<file path="src/rtl/algo_2ror1w_req_sched_pkg.sv">
// Shared types and helpers for the 2R/1W request scheduler: read-port count,
// per-port return tag and the round-robin pointer advance.
package algo_2ror1w_req_sched_pkg;

   localparam int NUM_RD_PORTS = 2;
   localparam int MAX_BITCLNT  = 4;

   // Client id is sized for the largest supported client count (16).
   typedef struct packed {
      logic                   vld;
      logic [MAX_BITCLNT-1:0] id;
   } rd_tag_t;

   function automatic int unsigned rr_next(input int unsigned idx, input int unsigned n);
      return (idx + 1 >= n) ? 0 : idx + 1;
   endfunction

endpackage

</file>
<file path="src/rtl/algo_2ror1w_req_sched_if.sv">
// Client- and macro-side signal bundle of the 2R/1W request scheduler.
interface algo_2ror1w_req_sched_if #(
   parameter int NUMCLNT = 4,
   parameter int WIDTH   = 32,
   parameter int BITADDR = 13
);
   logic                       ready;
   logic [NUMCLNT-1:0]         cl_read;
   logic [NUMCLNT*BITADDR-1:0] cl_adr;
   logic [NUMCLNT-1:0]         cl_gnt;
   logic [NUMCLNT-1:0]         cl_vld;
   logic [NUMCLNT*WIDTH-1:0]   cl_dout;
   logic                       wr_req;
   logic [BITADDR-1:0]         wr_adr_in;
   logic [WIDTH-1:0]           wr_din;
   logic                       wr_gnt;
   logic [1:0]                 read;
   logic [2*BITADDR-1:0]       rd_adr;
   logic [1:0]                 rd_vld;
   logic [2*WIDTH-1:0]         rd_dout;
   logic                       write;
   logic [BITADDR-1:0]         wr_adr;
   logic [WIDTH-1:0]           din;
   logic                       refr;
   logic                       tag_err;

   modport slave (
      input  ready, cl_read, cl_adr, wr_req, wr_adr_in, wr_din, rd_vld, rd_dout,
      output cl_gnt, cl_vld, cl_dout, wr_gnt, read, rd_adr, write, wr_adr, din, refr, tag_err
   );

   modport master (
      output ready, cl_read, cl_adr, wr_req, wr_adr_in, wr_din, rd_vld, rd_dout,
      input  cl_gnt, cl_vld, cl_dout, wr_gnt, read, rd_adr, write, wr_adr, din, refr, tag_err
   );
endinterface

</file>
<file path="src/rtl/algo_2ror1w_req_sched_tag_pipe.sv">
// Per-read-port tag delay line: carries {valid, client id} from issue to the
// cycle the macro returns data for that read.
module algo_sched_tag_pipe
   import algo_2ror1w_req_sched_pkg::*;
#(
   parameter int RD_DELAY = 3,
   parameter int BITCLNT  = 2
) (
   input  logic               clk,
   input  logic               rst,
   input  logic               in_vld,
   input  logic [BITCLNT-1:0] in_id,
   output rd_tag_t            out_tag
);

   rd_tag_t stage_q [RD_DELAY];
   rd_tag_t stage_d [RD_DELAY];

   always_comb begin
      stage_d[0].vld = in_vld;
      stage_d[0].id  = MAX_BITCLNT'(in_id);
      for (int i = 1; i < RD_DELAY; i++) begin
         stage_d[i] = stage_q[i-1];
      end
   end

   always_ff @(posedge clk or posedge rst) begin
      if (rst) begin
         for (int i = 0; i < RD_DELAY; i++) begin
            stage_q[i] <= '0;
         end
      end else begin
         stage_q <= stage_d;
      end
   end

   assign out_tag = stage_q[RD_DELAY-1];

endmodule

</file>
<file path="src/rtl/algo_2ror1w_req_sched.sv">
// Round-robin read scheduler, write pass-through and refresh insertion in front
// of the 2R/1W macro. Refresh insertion is built only with ALGO_SCHED_REFR_EN.
module algo_2ror1w_req_sched
   import algo_2ror1w_req_sched_pkg::*;
#(
   parameter int NUMCLNT  = 4,
   parameter int BITCLNT  = 2,
   parameter int WIDTH    = 32,
   parameter int BITADDR  = 13,
   parameter int RD_DELAY = 3,
   parameter int REFFREQ  = 6
) (
   input logic                    clk,
   input logic                    rst,
   algo_2ror1w_req_sched_if.slave bus
);

   logic                       blocked;
   logic                       refr_slot;
   logic [BITCLNT-1:0]         rr_ptr_q, rr_ptr_d;
   logic [NUM_RD_PORTS-1:0]    g_vld;
   logic [BITCLNT-1:0]         g_id [NUM_RD_PORTS];
   logic [BITCLNT:0]           scan_sum;
   logic [BITCLNT-1:0]         scan_idx;
   logic [BITCLNT-1:0]         last_id;
   logic [NUMCLNT-1:0]         cl_gnt;
   logic                       wr_gnt;

   logic [1:0]                 read_q, read_d;
   logic [2*BITADDR-1:0]       rd_adr_q, rd_adr_d;
   logic [BITCLNT-1:0]         rd_id_q [NUM_RD_PORTS];
   logic [BITCLNT-1:0]         rd_id_d [NUM_RD_PORTS];
   logic                       write_q, write_d;
   logic [BITADDR-1:0]         wr_adr_q, wr_adr_d;
   logic [WIDTH-1:0]           din_q, din_d;
   logic                       refr_q, refr_d;
   logic [NUMCLNT-1:0]         cl_vld_q, cl_vld_d;
   logic [NUMCLNT*WIDTH-1:0]   cl_dout_q, cl_dout_d;
   logic                       tag_err_q, tag_err_d;
   rd_tag_t                    tag [NUM_RD_PORTS];

`ifdef ALGO_SCHED_REFR_EN
   localparam int REF_W = $clog2(REFFREQ);
   logic [REF_W-1:0] ref_cnt_q, ref_cnt_d;

   // Counter parks at 0 while the macro is not ready.
   always_comb begin
      refr_slot = bus.ready && (ref_cnt_q == REF_W'(REFFREQ - 1));
      ref_cnt_d = ref_cnt_q + 1'b1;
      if (!bus.ready || ref_cnt_q == REF_W'(REFFREQ - 1)) ref_cnt_d = '0;
   end

   always_ff @(posedge clk or posedge rst) begin
      if (rst) ref_cnt_q <= '0;
      else     ref_cnt_q <= ref_cnt_d;
   end
`else
   assign refr_slot = 1'b0;
`endif

   assign blocked = !bus.ready || refr_slot;

   // Circular scan from rr_ptr: first requester takes port 0, second port 1.
   always_comb begin
      g_vld    = '0;
      g_id[0]  = '0;
      g_id[1]  = '0;
      scan_sum = '0;
      scan_idx = '0;
      cl_gnt   = '0;
      last_id  = '0;
      rr_ptr_d = rr_ptr_q;
      if (!blocked) begin
         for (int k = 0; k < NUMCLNT; k++) begin
            scan_sum = {1'b0, rr_ptr_q} + (BITCLNT+1)'(k);
            if (scan_sum >= (BITCLNT+1)'(NUMCLNT)) scan_sum = scan_sum - (BITCLNT+1)'(NUMCLNT);
            scan_idx = scan_sum[BITCLNT-1:0];
            if (bus.cl_read[scan_idx]) begin
               if (!g_vld[0]) begin
                  g_vld[0] = 1'b1;
                  g_id[0]  = scan_idx;
               end else if (!g_vld[1]) begin
                  g_vld[1] = 1'b1;
                  g_id[1]  = scan_idx;
               end
            end
         end
      end
      for (int p = 0; p < NUM_RD_PORTS; p++) begin
         if (g_vld[p]) cl_gnt[g_id[p]] = 1'b1;
      end
      if (g_vld[1])      last_id = g_id[1];
      else if (g_vld[0]) last_id = g_id[0];
      if (g_vld[0]) rr_ptr_d = BITCLNT'(rr_next(32'(last_id), NUMCLNT));
   end

   assign wr_gnt = bus.wr_req && !blocked;

   always_comb begin
      read_d   = g_vld;
      rd_adr_d = '0;
      for (int p = 0; p < NUM_RD_PORTS; p++) begin
         rd_id_d[p] = g_vld[p] ? g_id[p] : '0;
         if (g_vld[p]) rd_adr_d[p*BITADDR +: BITADDR] = bus.cl_adr[g_id[p]*BITADDR +: BITADDR];
      end
      write_d  = wr_gnt;
      wr_adr_d = wr_gnt ? bus.wr_adr_in : '0;
      din_d    = wr_gnt ? bus.wr_din : '0;
      refr_d   = refr_slot;
   end

   // Returning data is steered by the tag that left issue RD_DELAY cycles ago.
   always_comb begin
      cl_vld_d  = '0;
      cl_dout_d = cl_dout_q;
      tag_err_d = tag_err_q;
      for (int p = 0; p < NUM_RD_PORTS; p++) begin
         if (bus.rd_vld[p]) begin
            if (tag[p].vld) begin
               for (int c = 0; c < NUMCLNT; c++) begin
                  if (tag[p].id == MAX_BITCLNT'(c)) begin
                     cl_vld_d[c]                  = 1'b1;
                     cl_dout_d[c*WIDTH +: WIDTH] = bus.rd_dout[p*WIDTH +: WIDTH];
                  end
               end
            end else begin
               tag_err_d = 1'b1;
            end
         end
      end
   end

   always_ff @(posedge clk or posedge rst) begin
      if (rst) begin
         rr_ptr_q  <= '0;
         read_q    <= '0;
         rd_adr_q  <= '0;
         rd_id_q[0] <= '0;
         rd_id_q[1] <= '0;
         write_q   <= 1'b0;
         wr_adr_q  <= '0;
         din_q     <= '0;
         refr_q    <= 1'b0;
         cl_vld_q  <= '0;
         cl_dout_q <= '0;
         tag_err_q <= 1'b0;
      end else begin
         rr_ptr_q  <= rr_ptr_d;
         read_q    <= read_d;
         rd_adr_q  <= rd_adr_d;
         rd_id_q   <= rd_id_d;
         write_q   <= write_d;
         wr_adr_q  <= wr_adr_d;
         din_q     <= din_d;
         refr_q    <= refr_d;
         cl_vld_q  <= cl_vld_d;
         cl_dout_q <= cl_dout_d;
         tag_err_q <= tag_err_d;
      end
   end

   for (genvar p = 0; p < NUM_RD_PORTS; p++) begin : g_tag
      algo_sched_tag_pipe #(
         .RD_DELAY (RD_DELAY),
         .BITCLNT  (BITCLNT)
      ) u_tag_pipe (
         .clk     (clk),
         .rst     (rst),
         .in_vld  (read_q[p]),
         .in_id   (rd_id_q[p]),
         .out_tag (tag[p])
      );
   end

   assign bus.cl_gnt  = cl_gnt;
   assign bus.wr_gnt  = wr_gnt;
   assign bus.read    = read_q;
   assign bus.rd_adr  = rd_adr_q;
   assign bus.write   = write_q;
   assign bus.wr_adr  = wr_adr_q;
   assign bus.din     = din_q;
   assign bus.refr    = refr_q;
   assign bus.cl_vld  = cl_vld_q;
   assign bus.cl_dout = cl_dout_q;
   assign bus.tag_err = tag_err_q;

endmodule

</file>
<file path="src/flat_wrapper.sv">
// flat-port wrapper written by rule: the top's interface ports become plain ports
module algo_2ror1w_req_sched_flat import algo_2ror1w_req_sched_pkg::*;
#(
   parameter int NUMCLNT  = 4,
   parameter int BITCLNT  = 2,
   parameter int WIDTH    = 32,
   parameter int BITADDR  = 13,
   parameter int RD_DELAY = 3,
   parameter int REFFREQ  = 6
)
  (clk, rst, bus_ready, bus_cl_read, bus_cl_adr, bus_wr_req, bus_wr_adr_in, bus_wr_din, bus_rd_vld, bus_rd_dout, bus_cl_gnt, bus_cl_vld, bus_cl_dout, bus_wr_gnt, bus_read, bus_rd_adr, bus_write, bus_wr_adr, bus_din, bus_refr, bus_tag_err);
  algo_2ror1w_req_sched_if #(.NUMCLNT(NUMCLNT), .WIDTH(WIDTH), .BITADDR(BITADDR)) bus_i ();
  input logic clk;
  input logic rst;
  input wire logic [$bits(bus_i.ready)-1:0] bus_ready;
  input wire logic [$bits(bus_i.cl_read)-1:0] bus_cl_read;
  input wire logic [$bits(bus_i.cl_adr)-1:0] bus_cl_adr;
  input wire logic [$bits(bus_i.wr_req)-1:0] bus_wr_req;
  input wire logic [$bits(bus_i.wr_adr_in)-1:0] bus_wr_adr_in;
  input wire logic [$bits(bus_i.wr_din)-1:0] bus_wr_din;
  input wire logic [$bits(bus_i.rd_vld)-1:0] bus_rd_vld;
  input wire logic [$bits(bus_i.rd_dout)-1:0] bus_rd_dout;
  output wire logic [$bits(bus_i.cl_gnt)-1:0] bus_cl_gnt;
  output wire logic [$bits(bus_i.cl_vld)-1:0] bus_cl_vld;
  output wire logic [$bits(bus_i.cl_dout)-1:0] bus_cl_dout;
  output wire logic [$bits(bus_i.wr_gnt)-1:0] bus_wr_gnt;
  output wire logic [$bits(bus_i.read)-1:0] bus_read;
  output wire logic [$bits(bus_i.rd_adr)-1:0] bus_rd_adr;
  output wire logic [$bits(bus_i.write)-1:0] bus_write;
  output wire logic [$bits(bus_i.wr_adr)-1:0] bus_wr_adr;
  output wire logic [$bits(bus_i.din)-1:0] bus_din;
  output wire logic [$bits(bus_i.refr)-1:0] bus_refr;
  output wire logic [$bits(bus_i.tag_err)-1:0] bus_tag_err;
  assign bus_i.ready = bus_ready;
  assign bus_i.cl_read = bus_cl_read;
  assign bus_i.cl_adr = bus_cl_adr;
  assign bus_i.wr_req = bus_wr_req;
  assign bus_i.wr_adr_in = bus_wr_adr_in;
  assign bus_i.wr_din = bus_wr_din;
  assign bus_i.rd_vld = bus_rd_vld;
  assign bus_i.rd_dout = bus_rd_dout;
  assign bus_cl_gnt = bus_i.cl_gnt;
  assign bus_cl_vld = bus_i.cl_vld;
  assign bus_cl_dout = bus_i.cl_dout;
  assign bus_wr_gnt = bus_i.wr_gnt;
  assign bus_read = bus_i.read;
  assign bus_rd_adr = bus_i.rd_adr;
  assign bus_write = bus_i.write;
  assign bus_wr_adr = bus_i.wr_adr;
  assign bus_din = bus_i.din;
  assign bus_refr = bus_i.refr;
  assign bus_tag_err = bus_i.tag_err;
  algo_2ror1w_req_sched #(.NUMCLNT(NUMCLNT), .BITCLNT(BITCLNT), .WIDTH(WIDTH), .BITADDR(BITADDR), .RD_DELAY(RD_DELAY), .REFFREQ(REFFREQ)) u_core (.clk(clk), .rst(rst), .bus(bus_i));
endmodule
</file>
<file path="config.mk">
export PLATFORM = ihp-sg13g2
export DESIGN_NAME = algo_2ror1w_req_sched_flat
export DESIGN_NICKNAME = d
export VERILOG_FILES = /design/src/rtl/algo_2ror1w_req_sched_pkg.sv /design/src/rtl/algo_2ror1w_req_sched_if.sv /design/src/rtl/algo_2ror1w_req_sched_tag_pipe.sv /design/src/rtl/algo_2ror1w_req_sched.sv /design/src/flat_wrapper.sv
export SDC_FILE = /design/constraint.sdc
export NUM_CORES = 1
export LEC_CHECK = 0
export ABC_AREA = 1
export BUFFER_PORTS_ARGS = -buffer_cell sg13g2_buf_2
export CAP_MARGIN = 5
export CORE_ASPECT_RATIO = 0.9
export CORE_MARGIN = 35
export CORE_UTILIZATION = 32
export DETAILED_ROUTE_END_ITERATION = 8
export SLEW_MARGIN = 10
export SYNTH_ARGS = -nofsm -noshare
export SYNTH_HDL_FRONTEND = slang
export SYNTH_SLANG_ARGS = --single-unit
export TNS_END_PERCENT = 100
</file>
<file path="constraint.sdc">
create_clock -name clk -period 5.6 [get_ports clk]
set_input_delay 0.84 -clock clk [delete_from_list [all_inputs] [get_ports clk]]
set_output_delay 0.84 -clock clk [all_outputs]
set_load 0.05 [all_outputs]
</file>
<file path="ihp-sg13g2_excerpts/config.mk">
# Some lines of ihp-sg13g2/config.mk
# A value set with ?= is a default, which the design's own settings replace.
export DONT_USE_CELLS += \
sg13g2_lgcp_1 \
sg13g2_sighold \
sg13g2_slgcp_1 \
sg13g2_dfrbp_2
export IO_PLACER_V ?= Metal2
export IO_PLACER_H ?= Metal3
export CORE_MARGIN ?= 17.5
export PLACE_DENSITY ?= 0.65
export MIN_ROUTING_LAYER    ?= Metal2
export MAX_ROUTING_LAYER    ?= Metal5
</file>
<file path="ihp-sg13g2_excerpts/tech.lef">
# Some lines of ihp-sg13g2/lef/sg13g2_tech.lef
LAYER Metal1
  TYPE ROUTING ;
  DIRECTION HORIZONTAL ;
  PITCH 0.42 ;
  WIDTH 0.16 ;
END Metal1
LAYER Metal2
  TYPE ROUTING ;
  DIRECTION VERTICAL ;
  PITCH 0.48 ;
  WIDTH 0.20 ;
END Metal2
LAYER Metal3
  TYPE ROUTING ;
  DIRECTION HORIZONTAL ;
  PITCH 0.42 ;
  WIDTH 0.20 ;
END Metal3
LAYER Metal4
  TYPE ROUTING ;
  DIRECTION VERTICAL ;
  PITCH 0.48 ;
  WIDTH 0.20 ;
END Metal4
LAYER Metal5
  TYPE ROUTING ;
  DIRECTION HORIZONTAL ;
  PITCH 0.42 ;
  WIDTH 0.20 ;
END Metal5
# Some lines of ihp-sg13g2/lef/sg13g2_stdcell.lef
SITE CoreSite
  CLASS CORE ;
  SIZE 0.48 BY 3.78 ;
END CoreSite
</file>
<file path="ihp-sg13g2_excerpts/setRC.tcl">
# Some lines of ihp-sg13g2/setRC.tcl
# kohm/um and pF/um, for estimates until the routed wires are extracted.
set_layer_rc -layer Metal2 -resistance 2.53519E-03 -capacitance 1.69121E-04
set_layer_rc -layer Metal3 -resistance 1.54329E-03 -capacitance 1.82832E-04
set_layer_rc -layer Metal4 -resistance 6.31424E-04 -capacitance 1.66454E-04
set_layer_rc -layer Metal5 -resistance 6.84051E-04 -capacitance 8.57431E-05
set_wire_rc -signal -resistance 2.07259E-03 -capacitance 1.73072E-04
set_wire_rc -clock -resistance 2.48603E-03 -capacitance 1.44812E-04
</file>
<file path="ihp-sg13g2_excerpts/cells.lib">
/* Parts of the Liberty data used for synthesis and timing (excerpt, values as in the source). It
   holds, for a selection of cell families, the type with the most instances after synthesis of the
   first run. It also covers part of the worst setup path after layout of the first run. Some of
   that path's arcs have their delay table, with only the index points near the path's slews and
   loads. Everything else is left out. */
/* ihp-sg13g2/lib/sg13g2_stdcell_typ_1p20V_25C.lib */
library (sg13g2_stdcell_typ_1p20V_25C) {
  delay_model : table_lookup;
  capacitive_load_unit (1,pf);
  leakage_power_unit : "1pW";
  time_unit : "1ns";
  voltage_unit : "1V";
  nom_temperature : 25;
  nom_voltage : 1.2;
  operating_conditions (sg13g2_stdcell_typ_1p20V_25C) {
    process : 1;
    temperature : 25;
    voltage : 1.2;
  }
  lu_table_template (TIMING_DELAY_7x7ds1) {
    variable_1 : input_net_transition;
    variable_2 : total_output_net_capacitance;
  }
  cell (sg13g2_buf_2) {
    area : 9.072;
    pin (X) {
      direction : "output";
      function : "A";
      timing () {
        related_pin : "A";
        timing_sense : positive_unate;
        timing_type : combinational;
        cell_fall (TIMING_DELAY_7x7ds1) {
          index_1 ("0.0186, 0.0966, 0.174");
          index_2 ("0.001, 0.0468");
          values ( \
            "0.0610477, 0.122568", \
            "0.0973287, 0.160149", \
            "0.121182, 0.185907" \
          );
        }
      }
    }
    pin (A) {
      direction : "input";
      capacitance : 0.00261926;
      rise_capacitance : 0.002663;
      fall_capacitance : 0.00257552;
    }
  }
  cell (sg13g2_dfrbpq_1) {
    area : 48.9888;
    cell_leakage_power : 510.516;
    pin (Q) {
      direction : "output";
      function : "IQ";
    }
    pin (CLK) {
      direction : "input";
      capacitance : 0.00276968;
      rise_capacitance : 0.00296935;
      fall_capacitance : 0.00253673;
    }
    pin (D) {
      direction : "input";
      capacitance : 0.00141962;
      rise_capacitance : 0.00140953;
      fall_capacitance : 0.00142972;
    }
    pin (RESET_B) {
      direction : "input";
      capacitance : 0.00508666;
      rise_capacitance : 0.00509659;
      fall_capacitance : 0.00507838;
    }
    ff (IQ,IQN) {
      clear : "RESET_B'";
      clocked_on : "CLK";
      next_state : "D";
    }
  }
  cell (sg13g2_inv_1) {
    area : 5.4432;
    cell_leakage_power : 63.0032;
    pin (Y) {
      direction : "output";
      function : "!(A)";
    }
    pin (A) {
      direction : "input";
      capacitance : 0.00286745;
      rise_capacitance : 0.0029192;
      fall_capacitance : 0.00281571;
    }
  }
  cell (sg13g2_nand2_1) {
    area : 7.2576;
    cell_leakage_power : 81.2456;
    pin (Y) {
      direction : "output";
      function : "!(A*B)";
      timing () {
        related_pin : "B";
        timing_sense : negative_unate;
        timing_type : combinational;
        cell_fall (TIMING_DELAY_7x7ds1) {
          index_1 ("0.0186, 0.0966");
          index_2 ("0.001, 0.0234");
          values ( \
            "0.0350609, 0.128175", \
            "0.0596944, 0.16506" \
          );
        }
      }
    }
    pin (A) {
      direction : "input";
      capacitance : 0.00288593;
      rise_capacitance : 0.00292764;
      fall_capacitance : 0.00284422;
    }
    pin (B) {
      direction : "input";
      capacitance : 0.00297812;
      rise_capacitance : 0.00309603;
      fall_capacitance : 0.0028602;
    }
  }
  cell (sg13g2_nand2_2) {
    area : 10.8864;
    pin (Y) {
      direction : "output";
      function : "!(A*B)";
      timing () {
        related_pin : "B";
        timing_sense : negative_unate;
        timing_type : combinational;
        cell_fall (TIMING_DELAY_7x7ds1) {
          index_1 ("0.0186, 0.0966, 0.174");
          index_2 ("0.001, 0.0468, 0.078");
          values ( \
            "0.0335398, 0.133185, 0.199677", \
            "0.0573555, 0.170153, 0.237361", \
            "0.0707263, 0.201703, 0.271956" \
          );
        }
      }
    }
    pin (A) {
      direction : "input";
      capacitance : 0.00559162;
      rise_capacitance : 0.00568422;
      fall_capacitance : 0.00549903;
    }
    pin (B) {
      direction : "input";
      capacitance : 0.00571313;
      rise_capacitance : 0.00595231;
      fall_capacitance : 0.00547395;
    }
  }
  cell (sg13g2_nor2b_1) {
    area : 9.072;
    cell_leakage_power : 130.258;
    pin (Y) {
      direction : "output";
      function : "!(A+!B_N)";
    }
    pin (A) {
      direction : "input";
      capacitance : 0.00292348;
      rise_capacitance : 0.00299738;
      fall_capacitance : 0.00284958;
    }
    pin (B_N) {
      direction : "input";
      capacitance : 0.00226593;
      rise_capacitance : 0.00229613;
      fall_capacitance : 0.00223574;
    }
  }
  cell (sg13g2_nor2b_2) {
    area : 12.7008;
    pin (Y) {
      direction : "output";
      function : "!(A+!B_N)";
      timing () {
        related_pin : "B_N";
        timing_sense : positive_unate;
        timing_type : combinational;
        cell_rise (TIMING_DELAY_7x7ds1) {
          index_1 ("0.0186, 0.0966");
          index_2 ("0.001, 0.0468, 0.078");
          values ( \
            "0.0785573, 0.213982, 0.30378", \
            "0.116584, 0.252127, 0.34221" \
          );
        }
      }
    }
    pin (A) {
      direction : "input";
      capacitance : 0.00567165;
      rise_capacitance : 0.00582798;
      fall_capacitance : 0.00551533;
    }
    pin (B_N) {
      direction : "input";
      capacitance : 0.00268047;
      rise_capacitance : 0.00272502;
      fall_capacitance : 0.00263592;
    }
  }
  cell (sg13g2_o21ai_1) {
    area : 9.072;
    cell_leakage_power : 126.64;
    pin (Y) {
      direction : "output";
      function : "!((A1+A2)*B1)";
    }
    pin (A1) {
      direction : "input";
      capacitance : 0.00337155;
      rise_capacitance : 0.00346418;
      fall_capacitance : 0.00327892;
    }
    pin (A2) {
      direction : "input";
      capacitance : 0.0033406;
      rise_capacitance : 0.00352754;
      fall_capacitance : 0.00315366;
    }
    pin (B1) {
      direction : "input";
      capacitance : 0.00320963;
      rise_capacitance : 0.00329962;
      fall_capacitance : 0.00311964;
    }
  }
  cell (sg13g2_or2_1) {
    area : 9.072;
    pin (X) {
      direction : "output";
      function : "(A+B)";
      timing () {
        related_pin : "B";
        timing_sense : positive_unate;
        timing_type : combinational;
        cell_rise (TIMING_DELAY_7x7ds1) {
          index_1 ("0.0966, 0.174");
          index_2 ("0.001, 0.0234");
          values ( \
            "0.0863646, 0.152687", \
            "0.107793, 0.174958" \
          );
        }
      }
    }
    pin (A) {
      direction : "input";
      capacitance : 0.00246875;
      rise_capacitance : 0.0024593;
      fall_capacitance : 0.00247819;
    }
    pin (B) {
      direction : "input";
      capacitance : 0.00229712;
      rise_capacitance : 0.00234896;
      fall_capacitance : 0.00224527;
    }
  }
}
</file>
### After elaboration in Yosys (flattened, before gate mapping)

Cells that the tools add are included.

* word-level logic and storage cells: 142
* flip-flop bits (word level): 231
* output and inout port bits: 213

* multiply operators: 2
* mux-type cells: 82
* $lt $le $gt $ge: 13
* bitwise gates (word level): 1
* add/subtract/negate cells: 8
* equal/unequal tests: 6
* reductions and logical operators: 5
* shift-type cells: 2

Operators with widths (number)
* $mux 128: 4
* $mux 32: 9
* $shiftx 52x7->13: 2
* $mux 2: 27
* $mux 4: 10
* $mux 13: 3
* $mux 1: 23
* $lt 2x3->1 const B: 6
* $ge 3x3->1 const B: 4
* $mul 2x4->6 const B: 2
* $bmux 1 s2: 4
* $eq 2x2->1 const B: 4
* $logic_not 4->1: 2
* $sub 2x1->2 const B: 4
* $add 2x1->3 const B: 2
* $add 2x2->3 const B: 2
* $demux 1 s2: 2
* $eq 2x1->1 const B: 2
* $ge 2x1->1 const B: 2
* $or 4x4->4: 1
* $ge 2x3->1 const B: 1
* $logic_and 1x1->1: 3

### Logic depth before layout (Yosys ltp)

Gate-level depths: netlist of the first run.

* depth after elaboration: 24
* gate-level depth with buffers: 18

### By module

From an unflattened synthesis of the first run, not the netlist that was laid out.

* cell total of the unflattened synthesis: 1241
* area total of the unflattened synthesis: 19588.2 sq um

By module, submodules not included
* algo_2ror1w_req_sched: cells each 1215, times used 1, sequential area each 10434.6 sq um, area each 18648.4 sq um
* algo_sched_tag_pipe: cells each 13, times used 2, sequential area each 440.9 sq um, area each 469.9 sq um

### Worst setup path before layout of the first run

Ideal clock, no wire load.

* path kind: input to output
* start point: in bus_cl_read[2]
* end point: out bus_cl_gnt[0]
* required time: 4.760 ns
* arrival time: 2.038 ns
* cell stages on the path: 13
* path slack: 2.722 ns
* path through: nand2_1 nand2_1 nand2_1 nand2_2 nor2b_2 nand3_1 nand3_1 inv_1 nor2_2 inv_1 nand2_2 buf_4 o21ai_1

* word-level cells in the longest chain between the ends: 20
* elaborated cells between the ends (all ways): 45
* those cells by class: order compare (4); mux (38); bitwise (1); reduce/logical (2)

Ends and longest elaborated chain
* start: declaration: line flat_wrapper.sv:16 `input wire logic [$bits(bus_i.cl_read)-1:0] bus_cl_read;`
* $bmux 1 s2: line algo_2ror1w_req_sched.sv:78 `if (bus.cl_read[scan_idx]) begin`
* $mux 1 (not written as such): line algo_2ror1w_req_sched.sv:78
* $mux 1: line algo_2ror1w_req_sched.sv:78
* $mux 1: line algo_2ror1w_req_sched.sv:73 `if (!blocked) begin`
* $mux 1: line algo_2ror1w_req_sched.sv:79 `if (!g_vld[0]) begin`
* $mux 2: line algo_2ror1w_req_sched.sv:78
* $mux 2: line algo_2ror1w_req_sched.sv:73
* $mux 2 / $mux 1 (equally long branches): line algo_2ror1w_req_sched.sv:82, algo_2ror1w_req_sched.sv:79
* (+4 left out)
* $mux 4: line algo_2ror1w_req_sched.sv:78
* $mux 4: line algo_2ror1w_req_sched.sv:73
* $lt 2x3->1 (not written as such) / $ge 2x1->1 (equally long branches): line algo_2ror1w_req_sched.sv:90 `if (g_vld[p]) cl_gnt[g_id[p]] = 1'b1;`
* $logic_and 1x1->1 (not written as such): line algo_2ror1w_req_sched.sv:90
* $mux 1 (not written as such): line algo_2ror1w_req_sched.sv:90
* $demux 1 s2: line algo_2ror1w_req_sched.sv:90
* $or 4x4->4 (no source line)
* $mux 4 *: line algo_2ror1w_req_sched.sv:90
* end: declaration: line flat_wrapper.sv:23 `output wire logic [$bits(bus_i.cl_gnt)-1:0] bus_cl_gnt;`

Every way passes the cells marked *; elsewhere a longest branch is shown, timed or not. The select of a mux whose other input is x is not followed.

### Final worst setup path of the first run

* start point: in bus_cl_read[3]
* end point: out bus_cl_gnt[3]

The elaborated chain is that of the path after synthesis.

### Cells and area after synthesis of the first run, for the excerpt's cell types

Cells by type
* nand2_1: number 309, area 2242.6 sq um
* dfrbpq_1: number 231, area 11316.4 sq um
* inv_1: number 98, area 533.4 sq um
* o21ai_1: number 78, area 707.6 sq um
* nor2b_1: number 60, area 544.3 sq um
* nand2_2: number 8, area 87.1 sq um
* buf_2: number 7, area 63.5 sq um
* nor2b_2: number 3, area 38.1 sq um
* or2_1: number 1, area 9.1 sq um
* types not in the excerpt (17): number 350, area 3195.1 sq um
* all cells: number 1145, area 18737.3 sq um

### Cell delays on the worst setup path of the routed design of the first run

Extracted parasitics: loads include the wires, and delays are computed at the effective capacitance, not at the whole load.

* path kind: input to output
* arrival at the input port: 0.8400 ns

Arcs
* buf_2: timing arc A to X, edges fall to fall, wire delay to the input 0.0001 ns, slew at the input 0.0002 ns, fanout 2, load 0.0073 pF, arc delay 0.0609 ns, arrival at the output 0.9010 ns
* nand2_1: timing arc B to Y, edges fall to rise, wire delay to the input 0.0001 ns, slew at the input 0.0236 ns, fanout 1, load 0.0066 pF, arc delay 0.0443 ns, arrival at the output 0.9453 ns
* nand2_2: timing arc B to Y, edges rise to fall, wire delay to the input 0.0001 ns, slew at the input 0.0521 ns, fanout 5, load 0.0227 pF, arc delay 0.0935 ns, arrival at the output 1.0388 ns
* nand2_1: timing arc A to Y, edges fall to rise, wire delay to the input 0.0003 ns, slew at the input 0.0809 ns, fanout 1, load 0.0052 pF, arc delay 0.0548 ns, arrival at the output 1.0940 ns
* nand2_1: timing arc B to Y, edges rise to fall, wire delay to the input 0.0000 ns, slew at the input 0.0528 ns, fanout 3, load 0.0160 pF, arc delay 0.1117 ns, arrival at the output 1.2057 ns
* nand2_1: timing arc B to Y, edges fall to rise, wire delay to the input 0.0001 ns, slew at the input 0.1033 ns, fanout 3, load 0.0156 pF, arc delay 0.1076 ns, arrival at the output 1.3133 ns
* nor2b_2: timing arc B_N to Y, edges rise to rise, wire delay to the input 0.0001 ns, slew at the input 0.0873 ns, fanout 3, load 0.0146 pF, arc delay 0.1520 ns, arrival at the output 1.4654 ns
* nand2_1: timing arc A to Y, edges rise to fall, wire delay to the input 0.0003 ns, slew at the input 0.0774 ns, fanout 1, load 0.0056 pF, arc delay 0.0695 ns, arrival at the output 1.5352 ns
* nand2_1: timing arc A to Y, edges fall to rise, wire delay to the input 0.0000 ns, slew at the input 0.0521 ns, fanout 2, load 0.0106 pF, arc delay 0.0633 ns, arrival at the output 1.5986 ns
* nand2_2: timing arc B to Y, edges rise to fall, wire delay to the input 0.0001 ns, slew at the input 0.0580 ns, fanout 8, load 0.0383 pF, arc delay 0.1318 ns, arrival at the output 1.7305 ns
* buf_1: timing arc A to X, edges fall to fall, wire delay to the input 0.0004 ns, slew at the input 0.1251 ns, fanout 8, load 0.0348 pF, arc delay 0.1752 ns, arrival at the output 1.9061 ns
* nor2_2: timing arc A to Y, edges fall to rise, wire delay to the input 0.0002 ns, slew at the input 0.1135 ns, fanout 8, load 0.0374 pF, arc delay 0.1838 ns, arrival at the output 2.0901 ns
* or2_1: timing arc B to X, edges rise to rise, wire delay to the input 0.0007 ns, slew at the input 0.1704 ns, fanout 1, load 0.0045 pF, arc delay 0.1173 ns, arrival at the output 2.2080 ns
* buf_2: timing arc A to X, edges rise to rise, wire delay to the input 0.0000 ns, slew at the input 0.0336 ns, fanout 1, load 0.0560 pF, arc delay 0.1455 ns, arrival at the output 2.3536 ns

* arrival time: 2.3550 ns
* required time: 4.7600 ns
* path slack: 2.4050 ns

==> reports/metrics.yaml, run 1 <==
maxSlewHeadroom: 0.778
ys_seq_area_frac: 0.604
cts_tree: "built"
critPathMaxStageDelay_ns: 0.18
hold_start: "u_core.rd_id_q[0]"
synthCells: 1145
taps: 0
ant_nets: 0
critical_path_buf_inv_count: 3
yosysTopAreaCell: "dfrbpq_1"
crit_path_start_kind: "input pin"
die_h_um: 300
syn_area_per_cell_um2: 16.4
synth_top_cells_by_area: "dfrbpq_1, nand2_1, nand3_1, o21ai_1, nor2b_1"
synth_ff_type: "dfrbpq_1"
ff2ff_path_depth: 19
yosysTopAreaCellShare: 0.604
fmax_mhz: 313
antenna_found_initial: 0
endpoint_kind: "output pin"
rsz0062_at_grt: "false"
gr-total-overflow: 0
routed_wirelength_mm: 61.0
slew_viol_final: 0
pin_count: 384
holdPathStages: 0
gp_congestion: 0.638
netlist_area_mm2: 0.0187
ir_drop_uv: 5240
cts_max_level: 3
layout-drive-gt1-share: 0.274
die_w_um: 325
vias: 9510
syn_to_final_growth_pct: 28.7
fin_crit_sh: 0.571
nets: 1787
hold_buffers: 0
utilization: 0.424
holdWs_ns: 0.189
post_cts.repair.setup_buffers: 0
cp_max_fo: 8
cts.reportedPaths.clkPinSlew_ns: 0.02
diodes: 0
postCtsResizedCells: 0
grt_max_degree: 9
timing.rr.start: "u_core.rr_ptr_q[0]"
hold_end: "u_core.g_tag[1].u_tag_pipe.stage_d[5]"
finalHoldViolations: 0
rows: 59
timing.max_cap.violations: 0
vias_per_cell: 5.88
holdCritPathClass: "reg -> reg"
yosysMostFrequentCell: "nand2_1"
arrival_ns: 2.36
yosys-top-cells-count: "nand2_1, dfrbpq_1, nand3_1"
cp_cell_sequence: "buf_2, nand2_1, nand2_2, nand2_1, nand2_1, nand2_1, nor2b_2, nand2_1, nand2_1, nand2_2, buf_1, nor2_2, or2_1, buf_2"
status: "completed"
setup_tns_ns: 0
worst_path_most_repeated_cell: "nand2_1"
numCtsBuffers: 38
die_area_mm2: 0.0974
final.fill_count: 3454
ys_ff_latch: 231
r2r_setup_slack_ns: 3.22
initial_core_util: 0.330
coreArea_mm2: 0.0568
synth.distinct_cells: 26
cp.depth: 14
wire_per_inst_um: 37.7
critical-path-slowest-cell: "buf_1"
critPathRequiredTime_ns: 4.76
cts_sinks: 231
clock_skew_ns: 0.0104
power_leakage_nw: 2200
io_buffers: 382
setup_viol: 0
yosysWarnings: 1
dp_hpwl_mm: 51.0
synth_fp_nets: 1316
clockBufferDepth: 3
grt_pass1_wl_mm: 84.3
grt_usage: 0.0785
drt-initial-drc-count: 514
drtPass1Iterations: 5
post-route-min-period_ns: 3.20
clkLatencyLatePin_ns: 0.29
tightest_slew_ns: 0.558
grt_pass1_vias: 9863
powerDensity_mw_per_mm2: 298
cpLargestDelayFamily: "simple AND/OR/NAND/NOR gates"
root_buffer: "buf_8"
worstReg2RegEnd: "u_core.bus.rd_adr[23]"
worstSetupPathType: "in -> out"
fanout_violations: 0
drc: 0
[worst max path at each step]
stage / start / to / slack (ns)
3_3_place_gp: bus_cl_read[2] / bus_cl_gnt[3] / 2.53
3_5_place_dp: bus_cl_read[3] / bus_cl_gnt[3] / 2.46
2_1_floorplan: rst / u_core.bus.cl_dout[0] / 0.64
4_1_cts: bus_cl_read[2] / bus_cl_gnt[3] / 2.45
5_1_grt: bus_cl_read[2] / bus_cl_gnt[3] / 2.25
6_report: bus_cl_read[3] / bus_cl_gnt[3] / 2.40
[power breakdown]
| group | switching [mW] | internal, mW |
|---|---|---|
| registers | 0.168 | 3.01 |
| clock network | 0.495 | 0.947 |
| logic | 1.86 | 0.711 |
| total | 2.52 | 4.67 |
[cell type report]
class | count | area (um2) | area share
clock buffers | 41 | 1660 | 0.0690
flip-flops and latches | 231 | 11300 | 0.469
inverters | 98 | 533 | 0.0221
repair buffers | 502 | 4340 | 0.180
tie cells | 1 | 7.26 | 0.000301
multi-input cells | 744 | 6260 | 0.259
clock inverters | 1 | 5.44 | 0.000226
[stage by stage]
| step | std cells | setup slack [ns] | area, um2 | power (mW) |
|---|---|---|---|---|
| after CTS | 1618 | 2.45 | 24100 | 7.22 |
| after floorplan | 1145 | 0.644 | 18700 | 4.92 |
| after detailed placement | 1576 | 2.46 | 22500 | 5.76 |
| after global routing | 1618 | 2.25 | 24100 | 7.49 |
| final | 1618 | 2.40 | 24100 | 7.19 |
| after global placement | 1576 | 2.53 | 22500 | 5.74 |
[state kept, by name, summed over array words and instances (netlist names)]
| signal | cells |
|---|---|
| u_core.bus.cl_dout | 128 |
| u_core.bus.din | 32 |
| u_core.bus.rd_adr | 26 |
| u_core.bus.wr_adr | 13 |
| u_core.g_tag.u_tag_pipe.stage_d | 12 |
| u_core.g_tag.u_tag_pipe.out_tag | 6 |
| u_core.bus.cl_vld | 4 |
| u_core.rd_id_q | 4 |
| u_core.bus.read | 2 |
| u_core.rr_ptr_q | 2 |
| u_core.bus.tag_err | 1 |
| u_core.bus.write | 1 |
[cell usage in the layout, fill, tap and decap left out, types with 9 or more instances in the layout]
| cell type | synthesis | layout |
|---|---|---|
| nor2b_1 | 60 | 60 |
| nor2_1 | 52 | 52 |
| buf_1 | 56 | 120 |
| nand3_1 | 156 | 156 |
| inv_1 | 98 | 99 |
| o21ai_1 | 78 | 78 |
| buf_16 | 0 | 32 |
| nand2_1 | 309 | 309 |
| buf_2 | 7 | 382 |
| dfrbpq_1 | 231 | 231 |
| buf_8 | 4 | 9 |
| a22oi_1 | 49 | 49 |
[worst register-to-register path: stages (launching register included)]
cell      delay, ns
dfrbpq_1       0.23
buf_1          0.18
inv_1          0.13
nand2_1        0.06
nand2_1        0.07
nand2_1        0.08
nand2_2        0.10
nor2b_2        0.11
nand2_1        0.10
nand2_1        0.06
nand2b_1       0.10
inv_1          0.05
nand2_2        0.08
buf_1          0.19
buf_1          0.22
buf_1          0.22
nand3_1        0.14
nand2_1        0.08
nor2_1         0.04
nor2b_1        0.04
[per-layer routing]
metal | part of all wire | routed length, um | GRT usage | vias to the layer above
Metal5 | 0.00013 | 8 | 0 | -
Metal4 | 0.018 | 1120 | 0.000216 | 4
Metal3 | 0.52 | 31700 | 0.147 | 222
Metal2 | 0.46 | 28200 | 0.169 | 4474
Metal1 | - | - | - | 4810
[kinds of logic (layout without fill, tap and decap cells)]
logic type | after synthesis | in the layout | synth area share
simple gates | 608 | 608 | 0.262
flops | 231 | 231 | 0.604
buf+inv | 169 | 642 | 0.0617
compound gates | 133 | 133 | 0.0698
xor+xnor | 3 | 3 | 0.00232
other cells | 1 | 1 | 0.000387
Note: power is estimated with default switching activity, not from simulation.
==> run 2, diff against run 1 <==
==> constraint.sdc (replaced) <==
create_clock -name clk -period 3.2 [get_ports clk]
set_input_delay 0.48 -clock clk [delete_from_list [all_inputs] [get_ports clk]]
set_output_delay 0.48 -clock clk [all_outputs]
set_load 0.05 [all_outputs]
==> reports/metrics.yaml, run 2 (synthesis gave the netlist of run 1 again) <==
status: "completed"
grt_pass1_vias: 9957
finalHoldViolations: 0
endpoint_kind: "output pin"
holdCritPathClass: "reg -> reg"
coreArea_mm2: 0.0568
cpLargestDelayFamily: "simple AND/OR/NAND/NOR gates"
worst_path_most_repeated_cell: "nand2_1"
power_leakage_nw: 2190
diodes: 0
wire_per_inst_um: 38.0
cp_max_fo: 7
die_area_mm2: 0.0974
syn_to_final_growth_pct: 28.8
power_mw: 12.6
arrival_ns: 2.18
rsz0062_at_grt: "false"
pin_count: 384
rows: 59
largest_reg_flops: 128
ant_nets: 0
powerDensity_mw_per_mm2: 521
io_buffers: 382
tightest_slew_ns: 0.450
cts_sinks: 231
placed_cell_area_mm2: 0.0225
grt_pass1_wl_mm: 85.4
cts_max_level: 3
cts.reportedPaths.clkPinSlew_ns: 0.03
grt_max_degree: 9
gp_congestion: 0.648
timing.max_cap.violations: 0
drtPass1Iterations: 4
die_w_um: 325
metal3_usage: 0.149
clock_skew_ns: 0.00764
ir_drop_uv: 8980
cts_tree: "built"
busiest_layer: "Metal2"
critPathRequiredTime_ns: 2.72
drc: 0
die_h_um: 300
grt_usage: 0.0793
crit_path_start_kind: "flop"
worst_slack_ns: 0.537
numCtsBuffers: 38
critPathMaxStageDelay_ns: 0.22
grt_use_metal4: 0
layout_common_cells: "buf_2, nand2_1, dfrbpq_1"
grt_util_metal2: 0.169
initial_core_util: 0.330
slew_viol_final: 0
setup_tns_ns: 0
fanout_violations: 0
nets: 1789
taps: 0
routed_wirelength_mm: 61.5
clkLatencyLatePin_ns: 0.29
vias: 9575
fmax_mhz: 376
worstSetupPathType: "reg -> out"
vias_per_cell: 5.91
antenna_found_initial: 0
pre_cts_ws_ns: 0.836
hold_buffers: 0
setup_viol: 0
post_cts.repair.setup_buffers: 0
root_buffer: "buf_8"
postCtsResizedCells: 0
critical_path_buf_inv_count: 4
fin_crit_sh: 0.832
design_area_mm2: 0.0241
critical-path-slowest-cell: "dfrbpq_1"
cp_cell_sequence: "buf_1, inv_1, nand2_1, nand2_2, nand2_1, nand2_1, nor2_2, nor2b_2, nor2b_2, nand2_1, nand2_1, nand2_2, buf_1, nor2_2, or2_1, buf_2"
drt-initial-drc-count: 518
maxSlewHeadroom: 0.821
final_common_cell: "buf_2"
dp_hpwl_mm: 51.6
layout-drive-gt1-share: 0.276
gr-total-overflow: 0
post-route-min-period_ns: 2.66
clockBufferDepth: 3
[run 2: cell types whose count changed in the layout (fill, tap and decap cells not counted)]
cell / before / now
inv_1: 99 / 98
inv_2: 0 / 1
buf_2: 382 / 385
buf_1: 120 / 119
[run 2: layout make-up]
cell class,count,area (um2)
flip-flops and latches,231,11300
clock buffers,41,1660
inverters,98,535
clock inverters,1,5.44
fillers,3510,32700
tie cells,1,7.26
repair buffers,504,4360
multi-input cells,744,6260
[run 2: report_power, final]
part	total [mW]	internal, mW	switching, mW
Sequential	5.58	5.28	0.303
Clock	2.53	1.66	0.874
Combinational	4.48	1.25	3.23
[run 2: through the flow]
stage	hold WS (ns)	cells	utilization
after global routing	0.190	1620	0.425
after global placement	0.185	1578	0.395
final	0.189	1620	0.425
after CTS	0.187	1620	0.425
after floorplan	0.184	1145	-
after detailed placement	0.184	1578	0.395
[run 2: path summary, 6_finish.rpt]
check	slack, ns	end	startpoint	cells after the start
setup / recovery	0.54	bus_cl_gnt[3]	u_core.rr_ptr_q[0]	16
hold / removal	0.19	u_core.g_tag[1].u_tag_pipe.out_tag[0]	u_core.g_tag[1].u_tag_pipe.stage_d[0]	0
setup reg to reg	0.81	u_core.bus.rd_adr[23]	u_core.rr_ptr_q[0]	20
hold reg to reg	0.19	u_core.g_tag[1].u_tag_pipe.out_tag[0]	u_core.g_tag[1].u_tag_pipe.stage_d[0]	0
max in group asynchronous	1.77	u_core.bus.din[20]	rst	6
min in group asynchronous	0.67	u_core.bus.cl_dout[5]	rst	3
[run 2: worst reg2reg max path, delay by kind of cell (launching register included)]
family	cells	stage delay, ns
buffers and inverters	7	1.08
and+or+nand+nor	13	1.01
DFF	1	0.22
[run 2: routing by layer]
metal | wire length, um | vias up
Metal4 | 1190 | 3
Metal5 | 6 | -
Metal1 | - | 4823
Metal2 | 28200 | 4517
Metal3 | 32200 | 232
==> run 3, diff against run 2 <==
==> constraint.sdc (replaced) <==
create_clock -name clk -period 2.2 [get_ports clk]
set_input_delay 0.33 -clock clk [delete_from_list [all_inputs] [get_ports clk]]
set_output_delay 0.33 -clock clk [all_outputs]
set_load 0.05 [all_outputs]
==> reports/metrics.yaml, run 3 (synthesis gave the netlist of run 1 again) <==
status: "completed"
multi_input_area_mm2: 0.00626
pin_count: 384
arrival_ns: 1.72
io_buffers: 382
clock_skew_ns: 0.0103
grt_usage: 0.0782
post-route-min-period_ns: 2.05
hold_buffers: 0
nets: 1821
endpoint: "bus_cl_gnt[1]"
diodes: 0
final_common_cell: "buf_2"
slew_viol_final: 0
fin_crit_sh: 0.932
cts_tree: "built"
taps: 0
grt_util_metal2: 0.165
gp_congestion: 0.643
metal3_usage: 0.149
layout-drive-gt1-share: 0.278
routed_wirelength_mm: 61.3
vias_per_cell: 5.82
initial_core_util: 0.330
dp_hpwl_mm: 51.3
numCtsBuffers: 38
regArea_mm2: 0.0113
cp-startpoint: "u_core.rr_ptr_q[0]"
final.fill_count: 3489
ant_nets: 0
holdWs_ns: 0.182
power_mw: 18.5
tightest_slew_ns: 0.515
setup_viol: 0
hold_start: "u_core.g_tag[1].u_tag_pipe.stage_d[9]"
antenna_found_initial: 0
largest_reg_flops: 128
power_leakage_nw: 2180
syn_to_final_growth_pct: 30.5
die_w_um: 325
fmax_mhz: 488
timing.rr.start: "u_core.rr_ptr_q[0]"
ir_drop_uv: 17300
busiest_layer: "Metal2"
r2r_setup_slack_ns: 0.31
grt_max_degree: 9
die_area_mm2: 0.0974
ff2ff_path_depth: 18
holdCritPathClass: "reg -> reg"
cts.reportedPaths.clkPinSlew_ns: 0.03
coreArea_mm2: 0.0568
grt_pass1_wl_mm: 84.2
drtPass1Iterations: 5
fanout_violations: 0
maxSlewHeadroom: 0.794
clockBufferDepth: 3
cp_max_fo: 7
powerDensity_mw_per_mm2: 757
layout_common_cells: "buf_2, nand2_1, dfrbpq_1"
cts_max_level: 3
setup_tns_ns: 0
holdPathStages: 0
endpoint_kind: "output pin"
clkLatencyLatePin_ns: 0.29
timing.max_cap.violations: 0
grt_use_metal4: 0.000173
rows: 59
drc: 0
critPathRequiredTime_ns: 1.87
die_h_um: 300
worstReg2RegEnd: "u_core.bus.rd_adr[17]"
root_buffer: "buf_8"
grt_pass1_vias: 9947
cts_sinks: 231
wire_per_inst_um: 37.1
drt-initial-drc-count: 522
gr-total-overflow: 0
worstSetupPathType: "reg -> out"
vias: 9609
finalHoldViolations: 0
crit_path_start_kind: "flop"
run 3: cell count changes in the layout (fill, tap and decap cells not counted), sizes merged:
cell,change
buf,+32
run 3: per-stage QoR:
step	area (um2)	instances	utilization	setup slack [ns]
floorplan	18700	1145	-	0.328
global placement	22500	1584	0.397	0.297
detailed placement	22500	1584	0.397	0.240
CTS	24200	1629	0.426	0.0113
global route	24400	1652	0.430	-0.0206
finish	24400	1652	0.430	0.151
run 3: worst min path at each step:
stage                                            endpoint  slack [ns]
floorplan           u_core.g_tag[0].u_tag_pipe.out_tag[0]        0.18
global placement    u_core.g_tag[1].u_tag_pipe.stage_d[4]        0.18
detailed placement  u_core.g_tag[1].u_tag_pipe.out_tag[0]        0.18
CTS                                     u_core.bus.din[4]        0.17
global route                           u_core.bus.din[23]        0.15
finish              u_core.g_tag[1].u_tag_pipe.stage_d[4]        0.18
run 3: layer usage:
layer	wire length [um]	share of wire	up-vias
Metal5	13	0.00021	-
Metal2	28100	0.46	4490
Metal3	31900	0.52	227
Metal1	-	-	4887
Metal4	1280	0.021	5
run 3: layout make-up:
class,instances,share of cell area
flip-flops and latches,231,0.463
multi-input cells,744,0.256
repair buffers,536,0.190
clock buffers,41,0.0681
inverters,98,0.0222
tie cells,1,0.000297
clock inverters,1,0.000223
run 3: timing repair:
action / 4_1_cts / 5_1_grt
gates resized for setup: 3 / 7
pin swaps: 2 / 4
setup buffers: 3 / 23
setup endpoints to repair: 2 / 4
run 3: power breakdown:
group          total, mW  switching (mW)  internal (mW)
logic               6.70            4.73           1.97
registers           8.11           0.433           7.68
clock network       3.68            1.27           2.41
run 3: critical path, cell delays in order (launching register included):
cell	delay, ns
dfrbpq_2	0.21
buf_8	0.09
nand2_1	0.04
nand2_2	0.09
nand2_1	0.05
nand2_1	0.10
nor2_2	0.11
nor2b_2	0.05
nor2b_2	0.08
nand2_1	0.06
nand2_1	0.07
inv_1	0.05
nor2_2	0.13
a21o_1	0.15
buf_4	0.13
